## src/rtl/mode_pkg.sv

```systemverilog
// Shared definitions for the mode command path: the decoder FSM encoding,
// frame constants, and the mode width that mode_selector also uses.
package mode_pkg;

    // Width of the mode value handed to mode_selector.
    localparam int MODE_W = 2;

    // Frame constants used as parameter defaults by the decoder.
    localparam logic [7:0] SYNC_BYTE_DEFAULT = 8'hA5;
    localparam logic [3:0] OPCODE_DEFAULT    = 4'h1;

    // Decoder states.
    typedef enum logic [2:0] {
        IDLE   = 3'd0,
        CMD    = 3'd1,
        CHK    = 3'd2,
        SETUP  = 3'd3,
        STROBE = 3'd4,
        HOLD   = 3'd5
    } state_t;

    // States in which the decoder is driving or protecting a select pulse.
    function automatic logic is_busy_state(input state_t s);
        return (s == SETUP) || (s == STROBE) || (s == HOLD);
    endfunction

    // States in which a frame is partially received and the inter-byte
    // timeout is armed.
    function automatic logic is_frame_state(input state_t s);
        return (s == CMD) || (s == CHK);
    endfunction

endpackage

```

## src/rtl/mode_cmd_decoder.sv

```systemverilog
// SET_MODE frame parser feeding mode_selector.
// Frame: SYNC_BYTE, command (OPCODE in [7:4], zero in [3:2], mode in [1:0]),
// checksum (SYNC_BYTE ^ command). A good frame updates mode_input, then
// raises select for STROBE_LEN cycles with mode_input stable one cycle
// before, during, and one cycle after the pulse.
module mode_cmd_decoder
    import mode_pkg::*;
#(
    parameter logic [7:0] SYNC_BYTE      = SYNC_BYTE_DEFAULT,
    parameter logic [3:0] OPCODE         = OPCODE_DEFAULT,
    parameter int         STROBE_LEN     = 4,
    parameter int         TIMEOUT_CYCLES = 1000000
) (
    input  logic              clk,
    input  logic              reset,
    input  logic [7:0]        rx_data,
    input  logic              rx_valid,
    output logic              rx_ready,
    output logic [MODE_W-1:0] mode_input,
    output logic              select,
    output logic              busy,
    output logic              frame_err,
    output logic              timeout_err,
    output logic [7:0]        err_count
);

    // Timeout counter never stores TIMEOUT_CYCLES itself (the limit is acted
    // on as it is reached), but it is sized to hold it.
    localparam int TO_W = $clog2(TIMEOUT_CYCLES + 1);
    localparam logic [TO_W-1:0] TO_LAST = TO_W'(TIMEOUT_CYCLES - 1);

    // Strobe counter runs 0 .. STROBE_LEN-1 while in STROBE.
    localparam int SC_W = (STROBE_LEN > 1) ? $clog2(STROBE_LEN) : 1;
    localparam logic [SC_W-1:0] SC_LAST = SC_W'(STROBE_LEN - 1);

    // Registered state.
    state_t            state_q;
    logic [7:0]        cmd_q;
    logic [TO_W-1:0]   to_cnt_q;
    logic [SC_W-1:0]   sc_cnt_q;

    // Next-state values.
    state_t            state_d;
    logic [7:0]        cmd_d;
    logic [TO_W-1:0]   to_cnt_d;
    logic [SC_W-1:0]   sc_cnt_d;
    logic [MODE_W-1:0] mode_d;
    logic              select_d;
    logic              busy_d;
    logic              frame_err_d;
    logic              timeout_err_d;
    logic [7:0]        err_count_d;

    logic              accept;
    logic              cmd_ok;
    logic              chk_ok;
    logic              timeout_hit;

    // rx_ready is the only combinational output: a pure decode of state.
    assign rx_ready = (state_q == IDLE) || (state_q == CMD) || (state_q == CHK);
    assign accept   = rx_valid && rx_ready;

    // Frame field checks against the incoming byte.
    assign cmd_ok = (rx_data[7:4] == OPCODE) && (rx_data[3:2] == 2'b00);
    assign chk_ok = (rx_data == (SYNC_BYTE ^ cmd_q));

    // An accepted byte on the limit edge wins over the timeout.
    assign timeout_hit = is_frame_state(state_q) && !accept && (to_cnt_q == TO_LAST);

    // Next-state and next-output decode.
    // NOTE: every signal assigned here gets a default first, so no path can
    // leave one unassigned and infer a latch.
    always_comb begin
        state_d       = state_q;
        cmd_d         = cmd_q;
        to_cnt_d      = '0;
        sc_cnt_d      = '0;
        mode_d        = mode_input;
        select_d      = select;
        frame_err_d   = 1'b0;
        timeout_err_d = 1'b0;

        unique case (state_q)
            IDLE: begin
                // Non-sync bytes are dropped without an error.
                if (accept && (rx_data == SYNC_BYTE)) begin
                    state_d = CMD;
                end
            end

            CMD: begin
                if (accept) begin
                    cmd_d = rx_data;
                    if (cmd_ok) begin
                        state_d = CHK;
                    end else begin
                        frame_err_d = 1'b1;
                        state_d     = IDLE;
                    end
                end else if (timeout_hit) begin
                    timeout_err_d = 1'b1;
                    state_d       = IDLE;
                end else begin
                    to_cnt_d = to_cnt_q + TO_W'(1);
                end
            end

            CHK: begin
                if (accept) begin
                    if (chk_ok) begin
                        mode_d  = cmd_q[MODE_W-1:0];
                        state_d = SETUP;
                    end else begin
                        frame_err_d = 1'b1;
                        state_d     = IDLE;
                    end
                end else if (timeout_hit) begin
                    timeout_err_d = 1'b1;
                    state_d       = IDLE;
                end else begin
                    to_cnt_d = to_cnt_q + TO_W'(1);
                end
            end

            // mode_input settled last edge; raise select now.
            SETUP: begin
                select_d = 1'b1;
                state_d  = STROBE;
            end

            STROBE: begin
                if (sc_cnt_q == SC_LAST) begin
                    select_d = 1'b0;
                    state_d  = HOLD;
                end else begin
                    sc_cnt_d = sc_cnt_q + SC_W'(1);
                end
            end

            // One quiet cycle after select falls before the next frame.
            HOLD: begin
                state_d = IDLE;
            end

            default: begin
                state_d = IDLE;
            end
        endcase

        busy_d = is_busy_state(state_d);

        // frame_err and timeout_err never coincide, so one increment suffices.
        if ((frame_err_d || timeout_err_d) && (err_count != 8'hFF)) begin
            err_count_d = err_count + 8'd1;
        end else begin
            err_count_d = err_count;
        end
    end

    // State and registered-output update; reset aborts any frame or strobe.
    // NOTE: sequential state uses non-blocking assignments so every register
    // samples the pre-edge values computed above.
    always_ff @(posedge clk or negedge reset) begin
        if (!reset) begin
            state_q     <= IDLE;
            cmd_q       <= '0;
            to_cnt_q    <= '0;
            sc_cnt_q    <= '0;
            mode_input  <= '0;
            select      <= 1'b0;
            busy        <= 1'b0;
            frame_err   <= 1'b0;
            timeout_err <= 1'b0;
            err_count   <= '0;
        end else begin
            state_q     <= state_d;
            cmd_q       <= cmd_d;
            to_cnt_q    <= to_cnt_d;
            sc_cnt_q    <= sc_cnt_d;
            mode_input  <= mode_d;
            select      <= select_d;
            busy        <= busy_d;
            frame_err   <= frame_err_d;
            timeout_err <= timeout_err_d;
            err_count   <= err_count_d;
        end
    end

endmodule

```

## config.mk

```make
export PLATFORM = asap7
export DESIGN_NAME = mode_cmd_decoder
export DESIGN_NICKNAME = d
export VERILOG_FILES = /design/src/rtl/mode_pkg.sv /design/src/rtl/mode_cmd_decoder.sv
export SDC_FILE = /design/constraint.sdc
export NUM_CORES = 1
export LEC_CHECK = 0
export BUFFER_PORTS_ARGS = -buffer_cell BUFx2_ASAP7_75t_R
export CORE_ASPECT_RATIO = 1.5
export CORE_MARGIN = 1.5
export CORE_UTILIZATION = 66
export CORNER = TC
export CTS_BUF_LIST = BUFx2_ASAP7_75t_R
export CTS_CLUSTER_DIAMETER = 40
export DETAILED_ROUTE_END_ITERATION = 16
export GPL_TIMING_DRIVEN = 0
export PLACE_DENSITY = 0.95
export SLEW_MARGIN = 30
export SYNTH_ARGS = -nofsm -noshare
export SYNTH_HDL_FRONTEND = slang
export SYNTH_SLANG_ARGS = --single-unit
```

## constraint.sdc

```tcl
# times in ps, capacitances in fF
create_clock -name clk -period 650 [get_ports clk]
set_clock_uncertainty 5 [all_clocks]
set_input_delay 32.5 -clock clk [delete_from_list [all_inputs] [get_ports clk]]
set_output_delay 32.5 -clock clk [all_outputs]
set_load 1 [all_outputs]
```

==> results_dict.tcl, run 1 <==
set metrics [dict create \
    power_per_cell_area_nw_per_um2 2568 \
    utilization_pct 82.09 \
    yosysSeqAreaShare_pct 49.18 \
    hpwlAfterDp_um 472.7 \
    slew_viol_final 0 \
    clk_latency_ps 57 \
    clock_path_buffers 2 \
    cts_tree "built" \
    pin_count 26 \
    synth_cells 242 \
    fmax_mhz 2655 \
    dr_wl_m4_um 55 \
    die_height_um 12.07 \
    rows 33 \
    criticalPathCategory "reg2reg" \
    wl_um 612 \
    drc 0 \
    max_slew_margin_pct 83.07 \
    ir_drop_mv 0.7747 \
    totalPowerFinal_uw 112.6 \
    p_leak_nw 31.61 \
    grt_overflow 0 \
    grt_pass1_wl_um 1050 \
    start_kind "flip-flop" \
    numCtsBuffers 5 \
    vias 2482 \
    ant_nets 0 \
    setup_viol 0 \
    place_congestion 0.5359 \
    arrival_ps 412 \
    synth_seq_cells 47 \
    m3RoutedLength_um 336 \
    yosysUniqueCellTypes 34 \
    numPortBuffers 25 \
    ys.flop_type "DFFASRHQNx1" \
    first_global_vias 2355 \
    hold_violations 0 \
    rsz0062_at_grt "false" \
    initial_utilization_pct 67.84 \
    grt_start_max_net_pins 48 \
    n_antenna_cell 0 \
    fin_nets 343 \
    htreeDepth 2 \
    worstPathCellList "OR5x2 > OR3x2 > OR3x2 > OR4x1 > XOR2x2 > AND2x4" \
    tns_ps 0 \
    drtPass1Iterations 4 \
    post-route-period-util_pct 57.94 \
    hold_class "in2async" \
    core-area_um2 53.41 \
    ys.warnings.count 1 \
    layout-drive-gt1-share_pct 27.63 \
    clock_sinks 47 \
    crit_fanout 6 \
    status "finished clean" \
    clk_pin_slew_worst_paths_ps 43 \
    crit_top_cell "OR3x2" \
    crit_slowest_cell "DFFASRHQNx1" \
    syn-cell-area_um2 36.23 \
    endpoint_kind "flip-flop" \
    cts_root_buf "BUFx2" \
    cap_violations 0 \
    slowest_delay_ps 84 \
    async_reset_ff_share_pct 100.0 \
    viasPerCell 6.221 \
    min_period_ps 376.6 \
    drtIter0Drc 41 \
    track_usage_pct 7.107 \
    tightestPinTransition_ps 54.18 \
    highest_layer "M5" \
    synth.avg_cell_area_um2 0.1497 \
    die_w_um 9.049 \
    crit_required_ps 686 \
    die_area_um2 109.3 \
    wire_per_inst_um 1.534 \
    area_delta_synth_final_pct 21.01 \
    wl_m2_um 197 \
]
==> layout make-up <==
cell class	instances	area, µm²
Inverter	28	1.225
Tap cell	66	1.925
Clock inverter	3	0.2333
Tie cell	47	2.056
Sequential cell	47	17.82
Fill cell	232	9.564
Timing Repair Buffer	37	3.076
Clock buffer	5	0.3645
Buffer	8	0.6853
Multi-Input combinational cell	158	16.46
==> cell usage after synthesis (all sizes together), types with 2 or more instances <==
master	count	area share, %
BUF	8	1.9
AO21	10	2.4
NAND2	19	4.6
NOR3	2	0.89
NOR2	13	3.1
OR3	16	3.9
AOI21	2	0.64
OR2	6	1.5
XNOR2	7	3.1
AND3	23	5.6
AND2	7	1.9
XOR2	10	4.5
OR4	6	1.7
OR5	4	1.3
OA21	6	1.7
OAI21	5	1.6
AND5	6	1.9
AND4	12	3.4
DFFASRHQN	47	49
INV	28	3.4
==> path summary, 6_finish.rpt <==
path	endpoint	slack, ps	cells past startpoint	start
min in group clk	cmd_q[1]$_DFFE_PN0P_	5	3	rx_data[1]
hold reg to reg	select$_DFFE_PN0P_	51	1	select$_DFFE_PN0P_
max in group asynchronous	cmd_q[2]$_DFFE_PN0P_	554	6	reset
setup / recovery	to_cnt_q[19]$_DFF_PN0_	273	6	to_cnt_q[0]$_DFF_PN0_
hold / removal	err_count[6]$_DFFE_PN0P_	3	4	reset
setup reg to reg	to_cnt_q[19]$_DFF_PN0_	273	6	to_cnt_q[0]$_DFF_PN0_
==> through the flow <==
step / worst slack, ps / hold WS (ps) / std cells / area, µm²
final: 273.4 / 2.599 / 399 / 43.84
after global routing: 264.4 / 0.8057 / 399 / 43.84
after CTS: 274.4 / 4.098 / 394 / 43.10
after detailed placement: 285.0 / 54.35 / 379 / 41.99
after global placement: 287.6 / 51.91 / 379 / 41.99
after floorplan: 299.5 / 6.337 / 288 / 38.24
==> power by group <==
part	total (mW)	internal [mW]	switching (mW)
Clock	0.0379	0.00997	0.0279
Combinational	0.0179	0.00864	0.00928
Sequential	0.0567	0.0550	0.00175
==> cell usage in the layout, fill, tap and decap left out, drive strengths merged <==
cell type,synthesis,final
BUF,8,50
DFFASRHQN,47,47
TIEHI,1,47
INV,28,31
AND3,23,23
NAND2,19,19
OR3,16,16
NOR2,13,13
AND4,12,12
AO21,10,10
XOR2,10,10
XNOR2,7,7
AND2,7,7
OA21,6,6
AND5,6,6
OR4,6,6
OR2,6,6
OAI21,5,5
OR5,4,4
NOR3,2,2
AOI21,2,2
AOI211,1,1
NAND3,1,1
AO22,1,1
OA211,1,1
==> cells by family after synthesis <==
logic type,share of synthesized area (%)
DFF,49.18
AOI/OAI and AO/OA,7.525
buffers and inverters,5.272
and+or+nand+nor,30.30
other,0.1207
xor gates and xnor gates,7.606
==> repair_timing <==
action / 4_1_cts / 5_1_grt
hold buffers: 7 / 3
gates resized for setup: 0 / 0
hold endpoints to repair: 7 / 24
setup buffers: 0 / 0
==> layer usage <==
layer | global-route usage (%) | vias to the layer above
M7 | 0 | -
M6 | 0 | 0
M5 | 2.096 | 0
M4 | 1.929 | 20
M3 | 15.73 | 168
M2 | 14.70 | 1338
M1 | - | 956
==> worst max-delay path: cells and delay by family, from the launching register on <==
family        cells  cell delay [ps]
simple gates      5              231
flops             1               84
xor+xnor          1               37
==> flip-flops by register name, summed over array words and instances (netlist names) <==
register / count
busy: 1
cmd_q: 8
err_count: 8
frame_err: 1
mode_input: 2
sc_cnt_q: 2
select: 1
state_q: 3
timeout_err: 1
to_cnt_q: 20
No activity file was read; power rests on OpenSTA's default activity.
==> run 2, diff against run 1 <==
--- a/config.mk
+++ b/config.mk
@@ -8,13 +8,13 @@
 export BUFFER_PORTS_ARGS = -buffer_cell BUFx2_ASAP7_75t_R
 export CORE_ASPECT_RATIO = 1.5
 export CORE_MARGIN = 1.5
-export CORE_UTILIZATION = 66
+export CORE_UTILIZATION = 61
 export CORNER = TC
 export CTS_BUF_LIST = BUFx2_ASAP7_75t_R
 export CTS_CLUSTER_DIAMETER = 40
 export DETAILED_ROUTE_END_ITERATION = 16
 export GPL_TIMING_DRIVEN = 0
-export PLACE_DENSITY = 0.95
+export PLACE_DENSITY = 0.89
 export SLEW_MARGIN = 30
 export SYNTH_ARGS = -nofsm -noshare
 export SYNTH_HDL_FRONTEND = slang
==> constraint.sdc (replaced) <==
# times in ps, capacitances in fF
create_clock -name clk -period 350 [get_ports clk]
set_clock_uncertainty 5 [all_clocks]
set_input_delay 17.5 -clock clk [delete_from_list [all_inputs] [get_ports clk]]
set_output_delay 17.5 -clock clk [all_outputs]
set_load 1 [all_outputs]
==> results_dict.tcl, run 2 (synthesized netlist as in run 1, its figures left out) <==
set metrics [dict create \
    wl_um 614 \
    hold_class "in2async" \
    cap_violations 0 \
    clk_latency_ps 56 \
    htreeDepth 2 \
    viasPerCell 6.044 \
    numPortBuffers 25 \
    drtPass1Iterations 2 \
    area_delta_synth_final_pct 22.58 \
    setup_viol 0 \
    start_kind "flip-flop" \
    clock_path_buffers 2 \
    clock_sinks 47 \
    die_w_um 9.292 \
    drc 0 \
    layout-drive-gt1-share_pct 29.94 \
    initial_utilization_pct 63.01 \
    vias 2490 \
    max_slew_margin_pct 37.84 \
    grt_pass1_wl_um 1086 \
    pin_count 26 \
    track_usage_pct 7.012 \
    status "finished clean" \
    first_global_vias 2468 \
    fin_ws_ps 7.124 \
    grt_overflow 0 \
    tns_ps 0 \
    power_per_cell_area_nw_per_um2 4640 \
    layout_commonest_cell "BUFx2" \
    ant_nets 0 \
    p_leak_nw 32.74 \
    numCtsBuffers 5 \
    n_antenna_cell 0 \
    post-route-period-util_pct 97.96 \
    clk_pin_slew_worst_paths_ps 39 \
    min_period_ps 342.9 \
    cts_tree "built" \
    ctsResizeCount 0 \
    crit_required_ps 385 \
    criticalPathCategory "reg2reg" \
    top_register "to_cnt_q" \
    endpoint_kind "flip-flop" \
    core-area_um2 57.50 \
    wire_per_inst_um 1.490 \
    tightestPinTransition_ps 198.9 \
    drtIter0Drc 43 \
    place_congestion 0.5443 \
    cts_root_buf "BUFx2" \
    rows 34 \
    arrival_ps 377 \
    slew_viol_final 0 \
    die_area_um2 115.6 \
    grt_start_max_net_pins 48 \
    largest_reg_flops 20 \
    dp_slack_ps -12.47 \
    crit_fanout 6 \
    reg_top3 "to_cnt_q (20), cmd_q (8), err_count (8)" \
    hpwlAfterDp_um 442.7 \
    ir_drop_mv 1.256 \
    die_height_um 12.44 \
    hold_violations 0 \
    rsz0062_at_grt "false" \
    fin_nets 354 \
    mostFrequentLayoutCells "BUFx2 (52), DFFASRHQNx1 (47), TIEHIx1 (47), INVx1 (28), AND3x1 (23)" \
    fmax_mhz 2917 \
]
-- run 2: cell count changes in the layout (fill, tap and decap cells not counted), sizes merged --
| cell | previous run | this run |
|---|---|---|
| BUF | 50 | 63 |
| INV | 31 | 29 |
-- run 2: routing by layer --
layer | wire length (µm) | share of wire [%] | track usage [%] | vias up
M7 | 0 | 0 | 0 | -
M6 | 0 | 0 | 0 | 0
M5 | 24 | 3.9 | 2.364 | 0
M4 | 37 | 6.0 | 1.612 | 22
M3 | 341 | 56 | 15.61 | 117
M2 | 211 | 34 | 14.38 | 1374
M1 | - | - | - | 977
-- run 2: area by class of cell --
cell class              instances  area, µm²
clock buffers                   7     0.5103
flip-flops and latches         47      17.82
fillers                       272      13.09
plain buffers                   8     0.6853
repair buffers                 48      3.616
multi-input cells             158      16.46
clock inverters                 1    0.05832
well taps                      68      1.983
inverters                      28      1.225
tie cells                      47      2.056
-- run 2: repair_timing --
item                                   4_1_cts  5_1_grt
hold buffers                                15        0
endpoints found under the hold margin       54        0
pin swaps                                    1        0
setup endpoints to repair                    1        1
setup buffers                                7        1
-- run 2: critical path, cell delays in order (launching register included) --
cell         delay, ps
DFFASRHQNx1         68
OR5x2               61
OR3x2               45
OR3x2               46
OR4x1               46
XOR2x2              38
AND2x4              18
-- run 2: per-stage QoR --
step	utilization, %	hold slack [ps]	instance area [µm²]	power [mW]	instances
final	77.23	5.706	44.41	0.2061	412
after global routing	77.23	6.598	44.41	0.2145	412
after CTS	77.08	8.368	44.32	0.2065	411
after detailed placement	73.12	42.64	42.05	0.1383	381
after global placement	73.12	42.16	42.05	0.1378	381
after floorplan	-	-8.663	38.24	0.1296	288
-- run 2: final timing paths --
| check | startpoint | endpoint | slack (ps) | depth (start not counted) |
|---|---|---|---|---|
| worst max-delay path | to_cnt_q[1]$_DFF_PN0_ | to_cnt_q[19]$_DFF_PN0_ | 7 | 6 |
| worst min-delay path | reset | to_cnt_q[16]$_DFF_PN0_ | 6 | 2 |
| worst max register to register | to_cnt_q[1]$_DFF_PN0_ | to_cnt_q[19]$_DFF_PN0_ | 7 | 6 |
| worst min register to register | select$_DFFE_PN0P_ | select$_DFFE_PN0P_ | 50 | 1 |
| max in group asynchronous | reset | state_q[0]$_DFF_PN0_ | 290 | 2 |
| min in group clk | rx_data[3] | cmd_q[3]$_DFFE_PN0P_ | 11 | 4 |
-- run 2: power by group --
part / switching (mW) / total (mW) / internal, mW
sequential: 0.00325 / 0.105 / 0.102
combinational: 0.0171 / 0.0324 / 0.0152
clock: 0.0473 / 0.0682 / 0.0209
total: 0.0677 / 0.206 / 0.138
